==> config.mk <==
export PLATFORM = asap7
export DESIGN_NAME = pc_redirect_arbiter
export DESIGN_NICKNAME = d
export VERILOG_FILES = /design/src/rtl/pc_redirect_arbiter.sv
export SDC_FILE = /design/constraint.sdc
export NUM_CORES = 1
export LEC_CHECK = 0
export BUFFER_PORTS_ARGS = -buffer_cell BUFx4_ASAP7_75t_R
export CORE_ASPECT_RATIO = 2
export CORE_MARGIN = 1
export CORE_UTILIZATION = 46
export CORNER = BC
export CTS_CLUSTER_DIAMETER = 15
export DETAILED_ROUTE_END_ITERATION = 16
export PLACE_DENSITY = 0.89
export REMOVE_ABC_BUFFERS = 1
export SLEW_MARGIN = 20
export SYNTH_ARGS = -nofsm -noshare
export SYNTH_HDL_FRONTEND = slang
export SYNTH_SLANG_ARGS = --single-unit
==> constraint.sdc <==
# times in ps, capacitances in fF
create_clock -name clk -period 190 [get_ports clk]
set_clock_uncertainty 5 [all_clocks]
set_input_delay 9.5 -clock clk [delete_from_list [all_inputs] [get_ports clk]]
set_output_delay 9.5 -clock clk [all_outputs]
set_load 3 [all_outputs]
==> src/rtl/pc_redirect_arbiter.sv <==
// pc_redirect_arbiter
// Registered fixed-priority merge of NUM_SRC redirect requests into the fetch
// PC mux. The winning target is held under a valid/ready handshake. An accept
// starts a FLUSH_CYCLES-long flush window. Requests that cannot be taken are
// counted in a saturating 8-bit counter.
module pc_redirect_arbiter #(
   parameter  int NUM_SRC      = 2,
   parameter  int ADDR_W       = 32,
   parameter  int FLUSH_CYCLES = 2,
   localparam int SRC_W        = (NUM_SRC > 1) ? $clog2(NUM_SRC) : 1
) (
   input  logic                      clk,
   input  logic                      rst_n,
   input  logic [NUM_SRC-1:0]        req,
   input  logic [NUM_SRC*ADDR_W-1:0] req_addr,
   input  logic                      fetch_ready,
   output logic                      pcsrc,
   output logic [ADDR_W-1:0]         addr_out,
   output logic [SRC_W-1:0]          redirect_src,
   output logic                      flush,
   output logic [7:0]                drop_cnt
);

   typedef enum logic [1:0] {
      IDLE  = 2'd0,
      HOLD  = 2'd1,
      FLUSH = 2'd2
   } state_t;

   localparam logic [3:0] FL_INIT = 4'(FLUSH_CYCLES);

   state_t            state;
   logic [3:0]        fl_cnt;

   logic              any_req;
   logic [SRC_W-1:0]  win_idx;
   logic [ADDR_W-1:0] win_addr;
   logic              take;
   logic              drop;

   // Fixed-priority pick: the lowest requesting index wins.
   always_comb begin
      // NOTE: every always_comb output gets a default first; otherwise a path
      // that skips the assignment would infer a latch.
      any_req  = |req;
      win_idx  = '0;
      win_addr = '0;
      for (int i = NUM_SRC - 1; i >= 0; i--) begin
         if (req[i]) begin
            win_idx  = SRC_W'(i);
            win_addr = req_addr[i*ADDR_W +: ADDR_W];
         end
      end
   end

   // Decide whether this cycle's winner is taken (capture/replace) or dropped.
   // The last flush cycle behaves like IDLE, so a request sampled on the edge
   // where flush falls is captured and redirects are FLUSH_CYCLES+1 apart.
   always_comb begin
      take = 1'b0;
      unique case (state)
         IDLE:    take = any_req;
         HOLD:    take = any_req &&
                         ((fetch_ready && FLUSH_CYCLES == 0) ||
                          (!fetch_ready && (win_idx < redirect_src)));
         FLUSH:   take = any_req && (fl_cnt <= 4'd1);
         default: take = 1'b0;
      endcase
      drop = any_req && !take;
   end

   // Redirect FSM with registered outputs and the saturating drop counter.
   always_ff @(posedge clk or negedge rst_n) begin
      if (!rst_n) begin
         // NOTE: sequential state uses non-blocking assignments so every
         // register samples pre-edge values regardless of statement order.
         state        <= IDLE;
         pcsrc        <= 1'b0;
         addr_out     <= '0;
         redirect_src <= '0;
         flush        <= 1'b0;
         fl_cnt       <= '0;
         drop_cnt     <= '0;
      end else begin
         if (drop && drop_cnt != 8'hFF) begin
            drop_cnt <= drop_cnt + 8'd1;
         end

         unique case (state)
            IDLE: begin
               if (take) begin
                  state        <= HOLD;
                  pcsrc        <= 1'b1;
                  addr_out     <= win_addr;
                  redirect_src <= win_idx;
               end
            end

            HOLD: begin
               if (take) begin
                  // Back-to-back capture or higher-priority replace.
                  addr_out     <= win_addr;
                  redirect_src <= win_idx;
               end else if (fetch_ready) begin
                  pcsrc        <= 1'b0;
                  addr_out     <= '0;
                  redirect_src <= '0;
                  if (FLUSH_CYCLES > 0) begin
                     state  <= FLUSH;
                     flush  <= 1'b1;
                     fl_cnt <= FL_INIT;
                  end else begin
                     state <= IDLE;
                  end
               end
            end

            FLUSH: begin
               if (fl_cnt <= 4'd1) begin
                  flush  <= 1'b0;
                  fl_cnt <= '0;
                  if (take) begin
                     state        <= HOLD;
                     pcsrc        <= 1'b1;
                     addr_out     <= win_addr;
                     redirect_src <= win_idx;
                  end else begin
                     state <= IDLE;
                  end
               end else begin
                  fl_cnt <= fl_cnt - 4'd1;
               end
            end

            default: begin
               state        <= IDLE;
               pcsrc        <= 1'b0;
               addr_out     <= '0;
               redirect_src <= '0;
               flush        <= 1'b0;
               fl_cnt       <= '0;
            end
         endcase
      end
   end

endmodule

==> impl.org, run 1 <==
** Drt
- Wire length on M4 :: 123 µm
- DR top layer :: M5
- Average detailed-routed wire length per instance :: between 1.5 and 2 µm
- The pre-antenna-repair detailed-routing pass consisted of 4 iterations.
- For this block, wires on M2 add up to around 300 µm.
- The detailed router finished its first iteration with 76 violations.
- Wirelength, routed :: 1145 µm
- Vias :: 3665
- Number of vias per cell after detailed routing :: 5.989
- After detailed routing, the M3 layer carries approximately 640 µm of wire.
- Antenna viol nets, final :: 0
- After detailed routing, the number of remaining DRC violations is 0.

** Place
- Timing analysis after detailed placement gives a worst setup slack of 2.237 ps.
- Once detailed placement completed, the half-perimeter wirelength came to between 700 and 800 µm.
- Instance area at placement :: roughly 54 µm²
- The congestion estimate from routability-driven global placement came to about 0.53.
- IO buf count :: roughly 110

** Synthesis
- Synthesis instantiated 26 different standard cells from the library.
- Netlist area before placement :: roughly 38 µm²
- Xor/xnor share of the synthesized area :: under 10%
- Biggest area contributors in the synthesized netlist :: DFFASRHQNx1_ASAP7_75t_R (49%), OA21x2_ASAP7_75t_R (11%), AO32x1_ASAP7_75t_R (9.8%), NAND2x1_ASAP7_75t_R (8.2%), INVx1_ASAP7_75t_R (5.5%)
- Of all flip-flops after synthesis, the portion carrying an async set or reset was 100.0%.
- The synthesized netlist devotes between 10% and 20% of its cell area to simple gates.
- For this run, the number of Yosys warnings is 1.
- Yosys top cell area share :: about half
- Synthesis produced approximately 270 cells.
- The biggest area contributor in the post-synthesis netlist is DFFASRHQNx1_ASAP7_75t_R.
- Among all flip-flop cells after synthesis, the most frequent one is DFFASRHQNx1_ASAP7_75t_R.
- Fraction of the yosys area taken by sequential cells :: between 40% and 50%
- Summing the areas of all compound-gate instances in the mapped netlist gives around 25% of the synthesized area.
- The synthesized netlist devotes 0% of its cell area to adder and majority cells.
- A synthesized cell averages 0.1404 µm².
- Largest family of logic cells by synthesized area :: compound AO/OA/AOI/OAI gates
- In this run, synthesis produced a sequential element count of slightly below 50.

** Die
- Starting utilization of the core area :: ~47%
- The floorplan step defined a die boundary enclosing approximately 130 µm².
- Vert. Die Dim :: ~15 µm
- The region available for standard cell placement spans just over 80 µm².
- After floorplanning, the core was divided into 47 placement rows.
- Width of the die :: roughly 8.4 µm
- I/O pins :: 112

** Timing
- The worst pin sits at a relative slew slack of ~48%.
- Minimum clock period after layout :: 192.1 ps
- Portion of the clock cycle consumed by the worst path in the final layout :: 101.1%
- Setup violations remaining at the end of the flow were counted as 21.
- F_max :: approximately 5.2 GHz
- Final Hold Violating Endpoints :: 0
- Worst-margin pin slew :: about 170 ps
- Slew Viols, Final :: 0
- Setup repair after global routing could not meet its margin everywhere.
- Final Worst Setup Slack :: -2.057 ps

** Clocking
- Clock Latency Late Sink :: around 44 ps
- Maximum level of the CTS H-tree :: 2
- CTS tree :: done
- CTS saw 49 sinks.
- Clock slew at the register clock pins of the worst setup and hold paths :: about 20 ps
- Clock tree root driver cell :: BUFx4_ASAP7_75t_R
- Counting along the longest clock path gives a buffer depth of 2.
- Counting the buffers created by CTS gives 5.

** Setup path
- Flop2flop setup slack :: -2 ps
- The worst setup path is captured at a flop.
- Of all nets on the critical path, the largest fanout is 7.
- For the worst flop-to-flop path, the logic depth is 7.
- Classification of the worst setup path :: flop to flop
- Critical R2R Capture :: addr_out[14]
- Ordered list of cells on the worst path :: BUFx6f, AO21x1, AO21x2, BUFx6f, BUFx12f, NAND2x1, OA21x2
- Crit-path max cell delay :: around 51 ps
- Launching element type of the critical path :: flop
- Required @ worst endpoint :: about 220 ps
- Among all stages on the critical path, the largest delay is contributed by DFFASRHQNx1_ASAP7_75t_R.
- Data arrival, critical path :: around 220 ps
- The cell that appears most often on the critical path is BUFx6f_ASAP7_75t_R.
- Worst R2R Start :: state[0]

** Status
- Violations in the final reports :: negative setup slack
- Status :: finished, violations left

** Global route
- Wire length of the first global-routing pass :: between 1500 and 2000 µm
- In the global route stage, overall resource usage came out at around 11%.
- Entering global routing, the biggest net connects 50 pins.
- Grt ovf :: 0
- Number of global-route vias before repair :: approximately 3700

** Power
- Dividing total power by cell area gives a power density of ~48000 nW/µm².
- Highest ir drop seen on vdd :: a little under 10000 µV
- In this run the static leakage power is approximately 32 nW.

** Final layout
- Number of antenna diodes :: 0
- From synthesis to final layout, the design area changed by 62.50%.
- Cells with a size suffix above 1 make up between 50 and 60% of the layout.
- At the end of the flow, the number of nets in the layout was around 600.
- Final instance area :: just over 60 µm²
- Leaving out fill and tap cells, the most frequent cells in the layout are BUFx4_ASAP7_75t_R (118), BUFx2_ASAP7_75t_R (69), DFFASRHQNx1_ASAP7_75t_R (49), TIEHIx1_ASAP7_75t_R (49), INVx1_ASAP7_75t_R (47).
- Most frequent standard cell in the layout excluding fill and tap cells :: BUFx4_ASAP7_75t_R

** Flow run
- Across the run, the number of max-cap violations was 0.

** Hold path
- The worst hold path was traced through 3 stages.
- In this run the most critical hold path is launched from req[1].
- Path type of the worst min-delay path :: input pin to flop
- Endpoint of the worst hold path :: state[0]
[flip-flops by register name (all words and copies together) (netlist names)]
register,cells
redirect_src,1
pcsrc,1
drop_cnt,8
state,2
addr_out,32
fl_cnt,4
flush,1
[cell type report]
cell class,instances,area [µm²]
Timing Repair Buffer,209,19.65
Tie cell,49,2.143
Fill cell,367,18.81
Sequential cell,49,18.57
Multi-Input combinational cell,155,15.80
Clock buffer,7,0.9185
Inverter,48,2.114
Clock inverter,1,0.1021
Tap cell,94,2.741
[through the flow]
step | hold slack, ps | cells | utilization, % | TNS (ps) | total power [mW]
floorplan | -12.40 | 301 | - | -4336 | 1.857
global placement | 23.04 | 522 | 67.17 | 0 | 2.470
detailed placement | 21.99 | 522 | 67.17 | 0 | 2.503
CTS | 0.6826 | 599 | 74.74 | 0 | 2.795
global route | 0.7245 | 612 | 76.74 | -110.0 | 3.068
finish | 2.019 | 612 | 76.74 | -19.39 | 2.981
[layer usage]
layer | global-route usage [%] | up-vias
M2 | 18.81 | 1923
M7 | 0 | -
M1 | - | 1361
M3 | 25.27 | 295
M6 | 0 | 0
M4 | 3.073 | 86
M5 | 6.342 | 0
[Yosys cell counts, types with 4 or more instances]
cell,instances
BUFx2_ASAP7_75t_R,12
NOR2x1_ASAP7_75t_R,5
NAND2x1_ASAP7_75t_R,36
INVx1_ASAP7_75t_R,48
OR2x2_ASAP7_75t_R,5
OR3x1_ASAP7_75t_R,5
AO32x1_ASAP7_75t_R,32
OR4x1_ASAP7_75t_R,4
DFFASRHQNx1_ASAP7_75t_R,49
AND3x1_ASAP7_75t_R,5
OA21x2_ASAP7_75t_R,40
AO21x1_ASAP7_75t_R,8
[worst max-delay path, delay by kind of cell, from the launching register on]
| family | cells | cell delay (ps) |
|---|---|---|
| compound gates | 3 | 60 |
| flops | 1 | 51 |
| simple gates | 1 | 9 |
| buf+inv | 3 | 50 |
[power breakdown]
part	switching (mW)	total [mW]	internal, mW
clock	0.129	0.256	0.127
combinational	0.857	1.90	1.04
sequential	0.151	0.825	0.673
total	1.14	2.98	1.84
[what timing repair did]
item	in CTS	in global routing
setup buffers	1	7
endpoints found under the setup margin	1	22
pin swaps	0	1
gates cloned	0	6
hold endpoints to repair	83	0
gates resized for setup	1	10
hold buffers	68	0
[how the worst max path moves through the flow]
stage | start | endpoint | slack [ps]
floorplan | state[0] | addr_out[0] | -131
global placement | fl_cnt[2] | addr_out[19] | 6
detailed placement | fl_cnt[2] | addr_out[28] | 2
CTS | state[1] | addr_out[28] | 2
global route | state[0] | addr_out[14] | -5
finish | state[0] | addr_out[14] | -2
[cell families after synthesis]
group | after synthesis
compound gates | 87
xor+xnor | 3
buf+inv | 67
flops | 49
other cells | 1
simple gates | 65
Power figures use the tool's default switching activity.
==> inputs of run 2 (changes only) <==
- CORE_MARGIN: 1 -> 2
==> impl.org, run 2 (synthesis results as in run 1) <==
** Status
- The flow ran to the end, but the final reports show violations.
- The checks that failed: negative setup slack.

** Final layout
- Cells with a size suffix above 1 make up a little over half of the layout.
- The library cell used most frequently in the layout, excluding fill and tap cells, is BUFx4_ASAP7_75t_R.
- The multi-input combinational cells in the finished layout cover a total of between 15 and 20 µm².
- The net count of the finished layout is 588.
- Fill count :: 340
- Most frequent cells in the layout :: BUFx4_ASAP7_75t_R (119), BUFx2_ASAP7_75t_R (68), DFFASRHQNx1_ASAP7_75t_R (49), TIEHIx1_ASAP7_75t_R (49), INVx1_ASAP7_75t_R (48)
- The finished cells cover about 62 µm².
- Largest registers in the final layout :: addr_out (32), drop_cnt (8), fl_cnt (4)
- From synthesis to final layout, the design area changed by 63.15%.
- Number of antenna diodes :: 0
- The register with the most flip-flops in the layout has 32 of them.
- In the final layout, flip-flops and latches occupy 18.57 µm².
- Ranked by flip-flop count, first place goes to addr_out.

** Drt
- Drc violations :: 0
- Vias :: roughly 3700
- Wirelength, routed :: ~1300 µm
- Number of vias per cell after detailed routing :: between 6 and 7
- Dividing the detail-routed wire length by the instance count gives slightly above 2 µm.
- Routed wl M3 :: 680 µm
- The first TritonRoute pass finished after 4 iterations.
- Once detail routing completed, the nets flagged for antenna violations numbered 0.
- Wire length on M4 :: between 100 and 150 µm
- Wire length on M2 :: about 330 µm
- In this run, the number of DRC markers left after iteration 0 of detailed routing was 86.

** Setup path
- The critical path goes through AO21x1, AO21x2, BUFx3, BUFx6f, NAND2x1, OA21x2.
- Among all stages on the critical path, the largest delay is contributed by DFFASRHQNx1_ASAP7_75t_R.
- The critical path is of the flop to flop type.
- The number of cells on the worst reg-to-reg path is 6.
- Type of element capturing the critical path :: flop
- STA classifies the critical path startpoint as a flop.
- Critical path fanouts, max :: 8
- For the worst setup path, the data arrival time is 221 ps.
- The largest single stage delay on the critical path is about 63 ps.
- STA puts the critical path data required time at ~220 ps.

** Global route
- Number of global-route vias before repair :: between 3000 and 4000
- Grt ovf :: 0
- In the global route stage, M2 resource usage came out at between 10% and 20%.
- Largest net degree at the start of global routing :: 50
- Global routing consumed, on the M4 layer, 3.216% of the routing resources.
- The first global-routing pass estimated around 1800 µm of wire.
- Global routing used 7.973% of the available tracks.
- In this run the most used layer during global routing was M3.
- Global routing consumed, on the M3 layer, 18.05% of the routing resources.

** Timing
- Setup repair after global routing could not meet its margin everywhere.
- Worst-margin pin slew :: between 150 and 200 ps
- Slew Viols, Final :: 0
- F_max :: approximately 5.1 GHz
- Minimum clock period after layout :: roughly 200 ps
- Portion of the clock cycle consumed by the worst path in the final layout :: 103.0%
- Number of setup violations in the final report :: 25
- Final Hold Violating Endpoints :: 0
- Measured against its own limit, the worst slew margin works out to about 48%.
- Setup slack on the critical path of the routed design comes to -5.642 ps.

** Place
- Final HPWL from detailed placement :: slightly below 900 µm
- IO buf count :: 111
- Last weighted congestion value of the routability-driven placer :: ~0.53
- In this run the cell area measured after placement is about 54 µm².

** Clocking
- The clock passes through at most 2 buffers.
- TritonCTS built the clock tree.
- Clock buffers created by TritonCTS :: 5
- The later pin in the worst-skew pair is clocked with a latency of roughly 44 ps.
- For this design, the sink count on the clock tree is slightly below 50.
- After clock tree synthesis, the clock-pin slew on the worst setup and hold paths is about 20 ps.
- Maximum level of the CTS H-tree :: 2
- Clock tree root driver cell :: BUFx4_ASAP7_75t_R

** Hold path
- The path class of the tightest hold or removal check is input pin to flop.
- Along the worst hold path, the cell count comes to 4.

** Flow run
- Across the run, the number of max-cap violations was 0.

** Power
- Dividing total power by cell area gives a power density of a little under 50000 nW/µm².
- Static leakage :: 32.63 nW
- Sum of internal, switching and leakage power :: between 2 and 3 mW
- VDD sags by at most approximately 11000 µV.

** Die
- Full die area :: roughly 180 µm²
- For this configuration, the core starts out at a cell density of 47.22%.
- Row count :: between 40 and 50
- The core region is slightly above 80 µm².
- Vert. Die Dim :: ~17 µm
- Width of the die :: roughly 10 µm
- In this run the count of I/O pins placed on the die edge is 112.
-- run 2: critical path: cells and delay by family (launching register included) --
family          cells  cell delay [ps]
compound gates      3               70
flops               1               63
buf+inv             2               33
simple gates        1                8
-- run 2: area by class of cell --
class                      count  share of cell area, %
sequential                    49                  29.82
tie                           49                  3.440
clock inverter                 1                 0.1404
timing repair buffer         211                  32.01
inverter                      48                  3.370
clock buffer                   6                  1.100
tap                           94                  4.400
multi-input combinational    155                  25.72
-- run 2: final timing paths --
check	from	slack, ps	end
worst max register to register	state[1]	-6	addr_out[19]
min in group asynchronous	rst_n	13	drop_cnt[2]
worst min register to register	drop_cnt[7]	35	drop_cnt[7]
worst max-delay path	state[1]	-6	addr_out[19]
worst min-delay path	req_addr[45]	2	addr_out[13]
max in group asynchronous	rst_n	129	addr_out[23]
-- run 2: what timing repair did --
item | 4_1_cts | 5_1_grt
gates resized for setup | 0 | 13
hold buffers | 67 | 0
setup buffers | 0 | 10
setup endpoints to repair | 0 | 30
hold endpoints to repair | 83 | 0
-- run 2: per-layer routing --
metal / share of wire, % / vias to the layer above
M1: - / 1365
M4: 11 / 86
M7: 0 / -
M3: 54 / 324
M5: 8.3 / 0
M6: 0 / 0
M2: 26 / 1964
-- run 2: metrics by stage --
| step | util [%] | hold slack, ps | setup TNS [ps] | instances | setup slack [ps] |
|---|---|---|---|---|---|
| 2_1_floorplan | - | -12.40 | -4336 | 301 | -131.4 |
| 3_3_place_gp | 67.24 | 23.45 | 0 | 524 | 6.933 |
| 3_5_place_dp | 67.24 | 23.40 | 0 | 524 | 5.482 |
| 4_1_cts | 74.23 | 1.424 | 0 | 598 | 0.5898 |
| 5_1_grt | 77.05 | 0.9676 | -182.9 | 613 | -8.347 |
| 6_report | 77.05 | 2.247 | -71.50 | 613 | -5.642 |
-- run 2: report_power, final --
group	total (mW)	switching, mW	internal, mW
registers	0.831	0.157	0.674
clock network	0.213	0.123	0.0905
logic	1.95	0.874	1.08
total	3.00	1.15	1.84
==> inputs of run 3 (changes only) <==
- CORE_UTILIZATION: 46 -> 47
- CTS_BUF_LIST: unset -> BUFx8_ASAP7_75t_R
- PLACE_DENSITY: 0.89 -> 0.91
==> impl.org, run 3 (synthesis results as in run 1) <==
** Hold path
- The tightest min-delay check is of the input pin to flop type.
- The worst hold path was traced through 3 stages.

** Clocking
- CTS tree :: done
- Clock tree synthesis selected as its root buffer the cell BUFx8_ASAP7_75t_R.
- The clock net in this run drives a total of between 40 and 50 sinks.
- The number of clock buffers added by TritonCTS is 5.
- Clock slew at the register clock pins of the worst setup and hold paths :: 13 ps
- Counting along the longest clock path gives a buffer depth of 2.
- The later pin in the worst-skew pair is clocked with a latency of 37 ps.
- Maximum level of the CTS H-tree :: 2

** Drt
- Number of search-and-repair iterations in the first detailed-routing pass :: 4
- Drc violations :: 0
- After detailed routing, the number of vias per cell comes to between 6 and 7.
- Starting DRC count in detailed routing :: 92
- For this block, the routed nets add up to approximately 1100 µm of wire.
- Vias :: 3475
- Average detailed-routed wire length per instance :: 2.007 µm
- The detail route stage leaves a number of antenna-violating nets equal to 0.

** Timing
- Summed over all failing endpoints, the final setup total negative slack is 0 ps.
- Setup repair after global routing could not meet its margin everywhere.
- Max transition margin :: between 60% and 70%
- Slew Viols, Final :: 0
- F_max :: 5.292 GHz
- Portion of the clock cycle consumed by the worst path in the final layout :: 99.45%
- The number of hold-slack violations in the final timing report came to 0.
- The smallest clock period supported by the final layout is computed as around 190 ps.
- Worst-margin pin slew :: ~120 ps
- Number of setup violations in the final report :: 0

** Power
- Internal Power :: 1.779 mW
- The worst-case IR drop observed on VDD is 10920 µV.
- Combinational logic is responsible for between 60% and 70% of the overall power.
- The analysis attributes to net switching a power of 1.099 mW.
- For this design the static power due to leakage is between 20 and 30 nW.
- Sequential cell fraction of total power :: 28.8%
- Total power per unit cell area :: 49180 nW/µm²
- Switching Share :: roughly two fifths
- Clock share of power :: a little under a tenth

** Setup path
- For this design, the slowest cell found on the critical path is DFFASRHQNx1_ASAP7_75t_R.
- The worst setup path is of the flop to flop kind.
- Crit-path max cell delay :: roughly 45 ps
- Ordered list of cells on the worst path :: AND3x2, NOR3x1, AO21x2, BUFx4f, NAND2x1, OA21x2
- Cell count along the critical path :: 6
- Along the worst path, the maximum fanout reaches 8.
- Worst R2R Start :: fl_cnt[3]
- In this design, the largest share of critical-path delay is due to simple AND/OR/NAND/NOR gates.
- The critical path starts at fl_cnt[3].
- The worst register-to-register path has a setup slack of about 1.1 ps.
- Required @ worst endpoint :: about 210 ps
- In this run the worst setup path terminates at addr_out[17].
- Critical R2R Capture :: addr_out[17]
- Type of element capturing the critical path :: flop
- Data arrival, critical path :: about 210 ps
- Measured in cells, the most critical reg-to-reg path has a length of 6.
- Launching element type of the critical path :: flop
- Count of buffering cells on the critical path with inverters included :: 1

** Global route
- Largest net degree at the start of global routing :: 37
- For this run the aggregate overflow at the end of global routing stands at 0.
- Wire length of the first global-routing pass :: between 1500 and 2000 µm
- Global routing used under 10% of the available tracks across all layers.
- Number of global-route vias before repair :: between 3000 and 4000

** Die
- The floorplan step defined a die boundary enclosing 173.7 µm².
- Once the floorplan was initialized, standard cells occupied 48.66% of the core.
- Row count :: 46
- Core region area :: approximately 78 µm²
- Width of the die :: around 10 µm
- Vert. Die Dim :: 16.75 µm
- In this run the count of I/O pins placed on the die edge is ~110.

** Final layout
- Most frequent cells in the layout :: BUFx4_ASAP7_75t_R (111), INVx1_ASAP7_75t_R (49), DFFASRHQNx1_ASAP7_75t_R (49), TIEHIx1_ASAP7_75t_R (49), OA21x2_ASAP7_75t_R (40)
- The final layout contains between 500 and 600 nets.
- Leaving out fill and tap cells, the most frequent cell in the layout is BUFx4_ASAP7_75t_R.
- Largest registers in the final layout :: addr_out (32), drop_cnt (8), fl_cnt (4)
- Largest register by flop count :: addr_out
- Once layout is complete, the utilization of the core stands at between 70% and 80%.
- In the final layout, the share of cells above drive strength 1 is between 40% and 50%.
- Registers take 18.57 µm².
- Syn-to-layout area delta :: 53.26%
- The repair_antennas step left the layout with diodes totalling 0.
- The layout has between 300 and 400 filler cells.
- The register with the most flip-flops in the layout has 32 of them.
- The multi-input combinational cells in the finished layout cover a total of 15.89 µm².

** Place
- Final HPWL from detailed placement :: between 800 and 900 µm
- At the end of routability-driven placement, the weighted congestion stood at roughly 0.55.
- IO buf count :: between 100 and 150

** Status
- The flow ran to the end, and the final reports show no timing, DRC or antenna violations.

** Flow run
- Number of maximum-capacitance violations :: 0
==> run 3: cell types whose count changed in the layout (fill, tap and decap cells not counted), moves of 2 or more <==
cell / before / now
BUFx4_ASAP7_75t_R: 119 / 111
BUFx12f_ASAP7_75t_R: 3 / 0
BUFx4f_ASAP7_75t_R: 0 / 3
BUFx3_ASAP7_75t_R: 21 / 19
NAND2x1_ASAP7_75t_R: 34 / 36
BUFx6f_ASAP7_75t_R: 5 / 3
NAND2x2_ASAP7_75t_R: 2 / 0
BUFx8_ASAP7_75t_R: 1 / 6
BUFx2_ASAP7_75t_R: 68 / 31
==> run 3: layout make-up <==
class | count | area share [%]
Sequential cell | 49 | 31.74
Timing Repair Buffer | 167 | 27.40
Multi-Input combinational cell | 156 | 27.15
Tap cell | 92 | 4.584
Tie cell | 49 | 3.662
Inverter | 48 | 3.587
Clock buffer | 6 | 1.794
Clock inverter | 1 | 0.07474
==> run 3: per-layer routing <==
metal	wire length [µm]	global-route usage (%)	share of wire (%)	up-vias
M1	-	-	-	1280
M2	300	11.66	26	1832
M3	630	17.72	55	278
M4	102	2.510	8.9	83
M5	107	4.785	9.4	2
M6	0	0	0	0
M7	0	0	0	-
==> run 3: worst register-to-register path: stages (launching register included) <==
cell and delay (ps):
DFFASRHQNx1_ASAP7_75t_R 45, AND3x2_ASAP7_75t_R 27, NOR3x1_ASAP7_75t_R 19, AO21x2_ASAP7_75t_R 31, BUFx4f_ASAP7_75t_R 22, NAND2x1_ASAP7_75t_R 11
OA21x2_ASAP7_75t_R 17
==> run 3: worst min path at each step <==
stage,startpoint,to
floorplan,rst_n,addr_out[0]
global placement,rst_n,addr_out[25]
detailed placement,rst_n,drop_cnt[3]
CTS,req_addr[46],addr_out[14]
global route,req_addr[63],addr_out[31]
finish,req_addr[39],addr_out[7]
==> run 3: metrics by stage <==
stage | area, µm² | hold slack [ps] | instances | setup WS (ps) | power [mW]
3_3_place_gp | 54.40 | 22.99 | 523 | 6.940 | 2.492
4_1_cts | 57.24 | 0.02842 | 554 | 2.017 | 2.796
6_report | 58.52 | 0.5069 | 568 | 1.051 | 2.878
3_5_place_dp | 54.40 | 23.68 | 523 | 5.975 | 2.521
2_1_floorplan | 38.59 | -12.40 | 301 | -131.4 | 1.857
5_1_grt | 58.52 | 0.05723 | 568 | -2.799 | 2.966
==> run 3: repair_timing <==
| item | 4_1_cts | 5_1_grt |
|---|---|---|
| endpoints found under the setup margin | 0 | 29 |
| setup buffers | 0 | 4 |
| hold endpoints to repair | 69 | 6 |
| hold buffers | 24 | 6 |
| gates resized for setup | 0 | 8 |
==> run 3: power by group through the flow <==
stage / clock network (mW) / logic, mW / registers [mW]
after detailed placement: 0 / 1.68 / 0.836
after CTS: 0.264 / 1.70 / 0.830
after global routing: 0.275 / 1.85 / 0.839
after floorplan: 0 / 1.04 / 0.822
final: 0.264 / 1.79 / 0.828
after global placement: 0 / 1.66 / 0.832
